<file path="src/rtl/simd_pkg.sv">
// Shared definitions for the SIMD processor front end: opcodes, issue FSM
// states, default latencies and the writeback-slot helper.
package simd_pkg;

    localparam logic [3:0] OP_CRGS = 4'b0000;
    localparam logic [3:0] OP_XOR  = 4'b0001;
    localparam logic [3:0] OP_SUM  = 4'b0010;
    localparam logic [3:0] OP_SUB  = 4'b0011;
    localparam logic [3:0] OP_MUL  = 4'b0100;
    localparam logic [3:0] OP_SHFD = 4'b0101;
    localparam logic [3:0] OP_SHFI = 4'b0110;
    localparam logic [3:0] OP_INC  = 4'b0111;
    localparam logic [3:0] OP_CMP  = 4'b1000;
    localparam logic [3:0] OP_J    = 4'b1010;

    localparam int DEF_ALU_LAT        = 3;
    localparam int DEF_MUL_LAT        = 5;
    localparam int DEF_BRANCH_BUBBLES = 2;

    typedef enum logic {
        RUN    = 1'b0,
        SQUASH = 1'b1
    } issue_state_t;

    // One-hot mask selecting slot lat of a [7:1] writeback pipe.
    function automatic logic [6:0] slot_mask(input logic [2:0] lat);
        return 7'(7'b1 << (lat - 3'd1));
    endfunction

endpackage

</file>
<file path="src/rtl/reg_scoreboard.sv">
// Sixteen 3-bit pending-write down-counters for one register file.
module reg_scoreboard (
    input  logic        clk,
    input  logic        rst,
    input  logic        load,
    input  logic [3:0]  load_idx,
    input  logic [2:0]  load_val,
    output logic [15:0] busy,
    output logic [15:0] pending
);

    logic [2:0] cnt [16];

    // A fresh load overrides the decrement of the same counter.
    always_ff @(posedge clk or posedge rst) begin
        if (rst) begin
            for (int i = 0; i < 16; i++) cnt[i] <= 3'd0;
        end else begin
            for (int i = 0; i < 16; i++) begin
                if (load && load_idx == 4'(i))
                    cnt[i] <= load_val;
                else if (cnt[i] != 3'd0)
                    cnt[i] <= cnt[i] - 3'd1;
            end
        end
    end

    // A count of 1 means the write lands this cycle, so readers may already issue.
    always_comb begin
        busy    = '0;
        pending = '0;
        for (int i = 0; i < 16; i++) begin
            busy[i]    = (cnt[i] != 3'd0);
            pending[i] = (cnt[i] > 3'd1);
        end
    end

endmodule

</file>
<file path="src/rtl/issue_controller.sv">
// In-order issue and hazard controller between decode and execute: latency
// scoreboard, shared writeback port tracking and branch squash FSM.
module issue_controller
    import simd_pkg::*;
#(
    parameter int ALU_LAT        = DEF_ALU_LAT,
    parameter int MUL_LAT        = DEF_MUL_LAT,
    parameter int BRANCH_BUBBLES = DEF_BRANCH_BUBBLES
) (
    input  logic        clk,
    input  logic        rst,
    input  logic        id_valid,
    output logic        id_ready,
    input  logic [3:0]  opcode,
    input  logic [3:0]  rs1,
    input  logic [3:0]  rs2,
    input  logic        rs1_used,
    input  logic        rs2_used,
    input  logic        rs_vec,
    input  logic [3:0]  RegToWrite,
    input  logic        RegWriteEnSc,
    input  logic        RegWriteEnVec,
    input  logic        OverWriteNz,
    input  logic [2:0]  PcWriteEn,
    output logic        ex_valid,
    output logic [2:0]  ex_lat,
    output logic        flush_fetch,
    output logic [15:0] busy_sc,
    output logic [15:0] busy_vec
);

    localparam logic [2:0] ALU_L = 3'(ALU_LAT);
    localparam logic [2:0] MUL_L = 3'(MUL_LAT);
    localparam int         BW    = $clog2(BRANCH_BUBBLES + 1);

    issue_state_t state, next_state;
    logic [BW-1:0] bubble_cnt;
    logic [2:0]    flags_cnt;
    logic [7:1]    wb_pipe;
    logic [7:1]    wb_shift;
    logic [15:0]   pend_sc, pend_vec, src_pend;
    logic [2:0]    lat;
    logic          writes, is_branch, raw, waw, port_hit, flag_hit, stall, issue;

    assign lat       = (opcode == OP_MUL) ? MUL_L : ALU_L;
    assign writes    = RegWriteEnSc | RegWriteEnVec;
    assign is_branch = (PcWriteEn != 3'd0);
    assign src_pend  = rs_vec ? pend_vec : pend_sc;
    // Compare against the pipe as it will look after this cycle's shift.
    assign wb_shift  = wb_pipe >> 1;

    assign raw      = (rs1_used & src_pend[rs1]) | (rs2_used & src_pend[rs2]);
    assign waw      = (RegWriteEnSc & pend_sc[RegToWrite]) | (RegWriteEnVec & pend_vec[RegToWrite]);
    assign port_hit = writes & (|(wb_shift & slot_mask(lat)));
    assign flag_hit = is_branch & (flags_cnt > 3'd1);
    assign stall    = raw | waw | port_hit | flag_hit;

    reg_scoreboard u_sb_sc (
        .clk      (clk),
        .rst      (rst),
        .load     (issue & RegWriteEnSc),
        .load_idx (RegToWrite),
        .load_val (lat),
        .busy     (busy_sc),
        .pending  (pend_sc)
    );

    reg_scoreboard u_sb_vec (
        .clk      (clk),
        .rst      (rst),
        .load     (issue & RegWriteEnVec),
        .load_idx (RegToWrite),
        .load_val (lat),
        .busy     (busy_vec),
        .pending  (pend_vec)
    );

    always_ff @(posedge clk or posedge rst) begin
        if (rst) state <= RUN;
        else     state <= next_state;
    end

    always_comb begin
        next_state = state;
        unique case (state)
            RUN:    if (issue && is_branch) next_state = SQUASH;
            SQUASH: if (bubble_cnt <= BW'(1)) next_state = RUN;
            default: next_state = RUN;
        endcase
    end

    // During SQUASH decode is drained: everything is accepted and nothing issues.
    always_comb begin
        id_ready = 1'b0;
        issue    = 1'b0;
        unique case (state)
            RUN: begin
                id_ready = ~stall;
                issue    = id_valid & ~stall;
            end
            SQUASH:  id_ready = 1'b1;
            default: id_ready = 1'b0;
        endcase
    end

    always_ff @(posedge clk or posedge rst) begin
        if (rst) begin
            bubble_cnt  <= '0;
            flush_fetch <= 1'b0;
            ex_valid    <= 1'b0;
            ex_lat      <= 3'd0;
            flags_cnt   <= 3'd0;
            wb_pipe     <= '0;
        end else begin
            flush_fetch <= issue & is_branch;
            ex_valid    <= issue;
            ex_lat      <= issue ? lat : 3'd0;
            if (issue && is_branch)
                bubble_cnt <= BW'(BRANCH_BUBBLES);
            else if (bubble_cnt != '0)
                bubble_cnt <= bubble_cnt - BW'(1);
            if (issue && OverWriteNz)
                flags_cnt <= ALU_L;
            else if (flags_cnt != 3'd0)
                flags_cnt <= flags_cnt - 3'd1;
            wb_pipe <= wb_shift | ((issue && writes) ? slot_mask(lat) : 7'd0);
        end
    end

endmodule
</file>
<file path="config.mk">
export PLATFORM = asap7
export DESIGN_NAME = issue_controller
export DESIGN_NICKNAME = d
export VERILOG_FILES = /design/src/rtl/simd_pkg.sv /design/src/rtl/reg_scoreboard.sv /design/src/rtl/issue_controller.sv
export SDC_FILE = /design/constraint.sdc
export NUM_CORES = 1
export LEC_CHECK = 0
export ABC_AREA = 1
export BUFFER_PORTS_ARGS = -buffer_cell BUFx2_ASAP7_75t_R
export CORE_AREA = 1 1 19.3 19.5
export CORNER = TC
export DETAILED_ROUTE_END_ITERATION = 6
export DIE_AREA = 0 0 20.3 20.5
export SETUP_SLACK_MARGIN = 5.0
export SYNTH_ARGS = -nofsm -noshare
export SYNTH_HDL_FRONTEND = slang
export SYNTH_SLANG_ARGS = --single-unit
</file>
<file path="constraint.sdc">
# times in ps, capacitances in fF
create_clock -name clk -period 510 [get_ports clk]
set_clock_uncertainty 20 [all_clocks]
set_input_delay 25.5 -clock clk [delete_from_list [all_inputs] [get_ports clk]]
set_output_delay 25.5 -clock clk [all_outputs]
set_load 5 [all_outputs]
</file>
==> results list, run 1 <==
- Status: finished clean
* Final min period: 440 ps
* Number of detailed-route iterations in the first pass: 3
- Clock tree synthesis inserted a total of 9 buffers.
* Peak per-stage delay on the critical path: 83 ps
* Worst vdd ir: 0.00133 V
- The floorplan step set the die width to 20.3 um.
- During I/O placement, the number of pins put on the boundary was 66.
- The detailed router put a total of 959 um of wire on M2.
- The floorplan step defined a die boundary enclosing 416 um2.
- After detailed routing, the average wire length per cell comes to approximately 2 um.
- Number of vias per cell after detailed routing: 6.41
* Max Cap Violations: 0
- Via count of the first global-routing pass: 7227
* Type of origin of the critical path: register
* Clock tree from TritonCTS: done
* Standard-cell row count: 68
- Overall die height: 20.5 um
* CTS max path bufs: 2
* Gp weighted congestion: 0.580
- PD cells: 3790 nW/um2
* Smallest hold slack: about 3.1 ps
- The count of buffers added on input and output ports is 65.
* Crit path max-delay cell type: DFFASRHQNx1
* Kind of critical path: reg2reg
- After technology mapping, the gate count stands at 881.
- The synthesized design devotes to its leading area cell type between 30% and 40% of total area.
- At the worst endpoint, the arrival time is 471 ps.
- Drc violations: 0
* Vias post-DR: 7702
* Number of H-tree levels: 3
- Maximum number of pins on one net before global-route repair: 64
* Number of filler cells placed in the layout: about 1800
* Final wirelength: 2370 um
- The first global-routing pass estimated 3750 um of wire.
- Kind of end point of the critical path: register
* Area of the core: 335 um2
* Sink Count: roughly 110
* Grt ovf: 0
- Share of flip-flops with an asynchronous set or reset after synthesis: 100%
- The largest total area in the synthesized netlist belongs to DFFASRHQNx1.
- The cell sitting at the root of the clock tree is a BUFx4.
* Number of storage elements in the synthesis netlist: 108
* Area growth, synth to finish: 12.7%
* Commonest non-fill, non-tap cell in the layout: INVx1
- In the synthesized netlist the dominant register cell turns out to be DFFASRHQNx1.
- DP Wirelength: around 1800 um
* Static leakage power: 97.0 nW
* Class of the tightest hold or removal check: in2async
- In this run the worst path has a maximum fanout of 16.
- Slew at the pin closest to its max-slew limit: ~220 ps
- In this design, the critical path's most frequently occurring cell is AOI21x1.
- Unrepaired setup endpoints after global routing: no
* M3 routed wirelength: 1190 um
- The final count of hold timing violations was 0.
* Highest Clock Rate: 2270 MHz
- Ranked by total cell area, the synthesized netlist is headed by DFFASRHQNx1 36%, NAND2x1 10%, AOI21x1 9.4%, OAI21x1 8.6%, NOR2x1 6.4%.
* Initial Utilization: between 30% and 40%
- Most frequent cells in the layout: 145 x INVx1, 137 x NAND2x1, 108 x DFFASRHQNx1, 108 x TIEHIx1, 93 x AOI21x1
* Crit share post-route: between 80% and 90%
- For this run, the post-layout net count is 1089.
- Length of routed M4 wiring: ~160 um
- The count of final max-slew check failures came to 0.
* Tightest slew margin relative to the limit: 31.2%
* Worst-skew pair later-pin latency: 73 ps
- Data required time at the worst endpoint: 540 ps
- In the final layout, the share of cells above drive strength 1 is between 20% and 30%.
- Each instance of the synthesized netlist takes up on average 0.130 um2.
- Synthesis instantiated 30 different standard cells from the library.
* Antenna cells: 0
- Clock-pin slew was measured on the worst setup and hold paths at 36 ps.
- Number of cells upsized or downsized after cts: 0
* Ordered cell list for the critical path: NAND2x1 -> NAND2x1 -> AOI21x1 -> OAI21x1 -> AOI21x1 -> OAI21x1 -> AOI21x1 -> NOR3x2 -> NAND3x2 -> NOR3x1 -> NOR2x1
- Iteration-0 DRC count of the detailed router: 136
* Share of synthesized area occupied by flip-flops and latches: 35.7%
- Post-synthesis instance area: 115 um2
* Setup-violating endpoint count in the final report: 0
- Setup total negative slack on the finished layout was measured at 0 ps.
- Global routing used 7.17% of the available tracks across all layers.
- Number of synthesis warnings: 1
* ANT nets after route: 0
-- final timing paths --
kind	startpoint	end	slack [ps]	cells after the start
max in group asynchronous	rst	u_sb_vec.cnt[6]$_DFFE_PP0P_	347	6
min	rst	u_sb_sc.cnt[24]$_DFFE_PP0P_	3	5
min reg2reg	wb_pipe[5]$_DFF_PP0_	wb_pipe[4]$_DFF_PP0_	25	1
min in group clk	rs2_used	ex_lat[1]$_DFF_PP0_	4	5
max	u_sb_vec.cnt[26]$_DFFE_PP0P_	u_sb_sc.cnt[46]$_DFFE_PP0P_	70	11
max reg2reg	u_sb_vec.cnt[26]$_DFFE_PP0P_	u_sb_sc.cnt[46]$_DFFE_PP0P_	70	11
-- metrics by stage --
stage	setup slack [ps]	power, mW	instance area (um2)	util (%)	std cells
floorplan	129	0.328	119	-	988
global placement	81.5	0.350	126	37.6	1167
detailed placement	73.7	0.351	126	37.6	1167
CTS	72.8	0.497	129	38.6	1202
global route	52.0	0.512	129	38.6	1202
finish	69.5	0.491	129	38.6	1202
-- logic make-up (layout without fill, tap and decap cells) --
| logic type | Yosys count | after routing | synth area share, % |
|---|---|---|---|
| flops | 108 | 108 | 35.7 |
| simple gates | 357 | 357 | 32.6 |
| compound gates | 231 | 231 | 22.7 |
| buf+inv | 183 | 261 | 8.84 |
| other cells | 1 | 108 | 0.0381 |
| xor+xnor | 1 | 1 | 0.140 |
-- sequential cells by signal, indices dropped and copies added, names as in the netlist --
name          flops
bubble_cnt        2
ex_lat            3
flags_cnt         3
flush_fetch       1
state             1
u_sb_sc.cnt      48
u_sb_vec.cnt     48
wb_pipe           2
-- Yosys cell counts (8+ instances only) --
master       instances
AND2x2              61
AND3x1               9
AO21x1              38
AOI21x1             93
BUFx2               12
DFFASRHQNx1        108
INVx1              147
NAND2x1            137
NAND3x1              9
NOR2x1              84
NOR2x2              16
NOR3x1              23
NOR3x2              11
OAI21x1             85
OAI22x1              8
-- final cells by class --
class / instances / area (um2) / share of cell area [%]
timing repair buffer: 92 / 7.06 / 5.45
clock buffer: 11 / 1.33 / 1.03
tap: 136 / 3.97 / 3.06
multi-input combinational: 589 / 63.7 / 49.2
sequential: 108 / 40.9 / 31.6
tie: 108 / 4.72 / 3.65
clock inverter: 5 / 0.889 / 0.687
inverter: 153 / 6.85 / 5.29
-- worst max-delay path, delay by kind of cell, from the launching register on --
family / cells / cell delay [ps]
DFF: 1 / 83
AOI/OAI and AO/OA: 5 / 89
and+or+nand+nor: 6 / 217
-- what timing repair did --
item	CTS	global route
endpoints found under the hold margin	67	0
setup buffers	0	0
hold buffers	19	0
-- per-layer routing --
metal,vias to the layer above,global-route usage [%],part of all wire [%]
M1,3003,-,-
M2,4363,16.6,40
M3,283,14.7,50
M4,53,2.02,6.8
M5,0,1.61,2.4
M6,0,0,0
M7,-,0,0
-- power breakdown --
group | switching (mW) | internal [mW]
Combinational | 0.118 | 0.0527
Sequential | 0.0132 | 0.164
Clock | 0.0892 | 0.0543
Power figures use the tool's default switching activity.
==> inputs of run 2 (changes only) <==
- ABC_AREA: 1 -> 0
- CORE_AREA: 1 1 19.3 19.5 -> 1 1 18.4 18.6
- DIE_AREA: 0 0 20.3 20.5 -> 0 0 19.4 19.6
==> results list, run 2 <==
- Status: complete, but fails checks
- The checks that failed: negative hold slack.
- Clock-pin slew of the registers on the worst-case setup and hold paths: around 34 ps
- Final wirelength: 2400 um
- In this run the register-to-register setup slack is 52 ps.
- Number of max-slew violations in the final report: 0
* Antenna cells: 0
* Share of synthesized area occupied by flip-flops and latches: approximately 39%
- Number of detailed-route iterations in the first pass: 4
- The synthesized design contains between 100 and 150 register bits.
- Commonest non-fill, non-tap cell in the layout: INVx1
- The critical path is of the reg2reg type.
* CP arrival: roughly 490 ps
- Area of the core: 300 um2
- Largest registers: u_sb_sc.cnt x48, u_sb_vec.cnt x48
* Switching pwr: about 0.16 mW
* Sink Count: 108
* Hold violation total from the final report: 2
- Of all flip-flops after synthesis, the portion carrying an async set or reset was 100%.
- The H-tree was split into 3 levels.
- Iteration-0 DRC count of the detailed router: 216
* IO Port Bufs: 65
- Grt ovf: 0
- Once detailed placement completed, the half-perimeter wirelength came to roughly 1800 um.
- For this run, the number of Yosys warnings is 1.
- Overall die height: 19.6 um
- Clock latency on the worst-skew pair, taken at its later pin, is 72 ps.
* Gp weighted congestion: 0.568
- Share of final-layout standard cells stronger than drive strength 1: roughly a quarter
- Post-synthesis instance area: 104 um2
* Standard-cell row count: 64
- The initial utilization of the core area, before any placement, comes to 34.7%.
* Cell count after synthesis: 804
* Most frequent cells in the layout: 129 x INVx1, 108 x DFFASRHQNx1, 108 x TIEHIx1
* Highest Clock Rate: about 2200 MHz
- Entering global routing, the biggest net connects 68 pins.
* Static leakage power: 90.5 nW
- Combinational cell fraction of total power: 24.2%
* Number of cells on the worst reg-to-reg path: 9
- PD cells: ~3400 nW/um2
* Most numerous cell in the Yosys netlist: INVx1
- Total Nets Final: 1004
- I/O pins: 66
* Proportion of netlist area held by the largest area contributor: 39.4%
- Vias post-DR: slightly below 8000
- Setup violations remaining at the end of the flow were counted as 0.
- Buffers inserted during clock tree synthesis total 9.
- Clock tree root driver cell: BUFx4
- Final min period: 458 ps
- Number of vias per cell after detailed routing: 7.08
* Part of the total power dissipated in sequential elements: 39.1%
* ANT nets after route: 0
- Horizontal extent of the die: about 19 um
* Area growth, synth to finish: 12.9%
* Max Cap Violations: 0
* Internal power consumption: about 0.24 mW
* Clock tree from TritonCTS: done
* Clock share of power: between 30 and 40%
- A synthesized cell averages between 0.1 and 0.15 um2.
- Buffers inserted to repair hold after CTS numbered 27.
- Class of the tightest hold or removal check: in2async
- The filler cells instantiated in the layout total 1577.
- Setup total negative slack on the finished layout was measured at 0 ps.
- CTS max path bufs: 2
- Data required time at the worst endpoint: 542 ps
* Main area contributors after synthesis: DFFASRHQNx1 39%, AO21x1 5.8%, OR3x1 5.6%, INVx1 5.5%, AND3x1 4.5%
- After layout, the worst path uses between 80% and 90% of the clock period.
- Summing all multi-input logic gate instances after layout gives roughly 52 um2.
* Tightest slew margin relative to the limit: 24.0%
- Cells fill 39.2% of the core in the end.
- The via count of the first global-routing pass was 6850.
* Worst vdd ir: roughly 0.0022 V
- Ranked by instance count, the synthesized netlist is headed by 130 x INVx1, 108 x DFFASRHQNx1, 69 x AO21x1.
- In the final layout, flip-flops and latches occupy between 40 and 50 um2.
* Kind of end point of the critical path: register
* Synth area leader: DFFASRHQNx1
- Detailed-route wire length per cell: 2.16 um
* Unrepaired setup endpoints after global routing: no
* Smallest hold slack: -0.726 ps
- For this run, the total global-route usage over all layers was measured as 7.58%.
- Area enclosed by the die boundary: around 380 um2
- First-pass GRT wire length: 3650 um
- Of all nets on the critical path, the largest fanout is 18.
- The worst setup path is launched from a register.
* Most used flip-flop cell after synthesis: DFFASRHQNx1
- Drc violations: 0
- Slew at the pin closest to its max-slew limit: roughly 240 ps
- Setup Fix Bufs, Post-CTS: 0
- Share of total power consumed by net switching: 39.5%
- Distinct cell type count of the synthesized netlist: 38
* Number of cells upsized or downsized after cts: 0
==> run 2: cell count changes after synthesis, moves of 45 or more <==
cell,change
AND3x1,+45
AOI21x1,-58
NAND2x1,-87
NOR2x1,-52
OAI21x1,-51
OR3x1,+66
==> run 2: path summary, 6_finish.rpt <==
kind | to | startpoint
min | ex_lat[0]$_DFF_PP0_ | rst
max in group asynchronous | u_sb_vec.cnt[26]$_DFFE_PP0P_ | rst
max reg2reg | u_sb_vec.cnt[46]$_DFFE_PP0P_ | u_sb_sc.cnt[1]$_DFFE_PP0P_
min reg2reg | wb_pipe[4]$_DFF_PP0_ | wb_pipe[5]$_DFF_PP0_
max | u_sb_vec.cnt[46]$_DFFE_PP0P_ | u_sb_sc.cnt[1]$_DFFE_PP0P_
min in group clk | u_sb_vec.cnt[2]$_DFFE_PP0P_ | opcode[0]
==> run 2: kinds of logic (layout without fill, tap and decap cells) <==
group | after synthesis | count (layout) | synth area share (%)
other | 1 | 108 | 0.0421
flip-flops | 108 | 108 | 39.4
AO/OA/AOI/OAI | 242 | 242 | 26.0
AND/OR/NAND/NOR | 272 | 272 | 24.4
buffers and inverters | 181 | 250 | 10.2
==> run 2: metal layers <==
layer | GRT usage, % | vias up | wire length (um)
M7 | 0 | - | 0
M6 | 0 | 0 | 0
M4 | 1.85 | 53 | 188
M2 | 18.4 | 4446 | 978
M1 | - | 2962 | -
M3 | 14.8 | 383 | 1160
M5 | 1.96 | 0 | 67
==> run 2: per-stage QoR <==
stage / area [um2] / hold WS [ps] / setup WS [ps] / cells / total power, mW
after floorplan: 109 / 6.98 / 98.6 / 911 / 0.238
after global placement: 113 / 26.7 / 64.5 / 1065 / 0.251
after detailed placement: 113 / 27.3 / 61.2 / 1065 / 0.252
after CTS: 117 / 0.586 / 54.6 / 1107 / 0.398
after global routing: 117 / 0.164 / 40.4 / 1108 / 0.410
final: 117 / -0.726 / 52.5 / 1108 / 0.396
==> run 2: area by class of cell <==
| class | instances | share of cell area (%) |
|---|---|---|
| Multi-Input combinational cell | 514 | 44.7 |
| Sequential cell | 108 | 34.9 |
| Timing Repair Buffer | 104 | 6.75 |
| Inverter | 131 | 4.92 |
| Tie cell | 108 | 4.03 |
| Tap cell | 128 | 3.18 |
| Clock buffer | 12 | 1.26 |
| Clock inverter | 3 | 0.298 |
==> run 2: power groups by stage <==
stage | Combinational (mW) | Clock [mW] | Sequential [mW]
after CTS | 0.0958 | 0.147 | 0.155
after detailed placement | 0.0920 | 0 | 0.160
after global routing | 0.101 | 0.155 | 0.155
after floorplan | 0.0795 | 0 | 0.158
final | 0.0959 | 0.145 | 0.155
after global placement | 0.0915 | 0 | 0.160
==> run 2: critical path, cell delays in order (launching register included) <==
cell         delay [ps]
DFFASRHQNx1          89
NAND2x1              25
OA211x2              38
AO21x1               24
AO221x1              36
AO222x2              44
OR5x1                60
BUFx3                45
NOR2x1               22
OA21x2               26
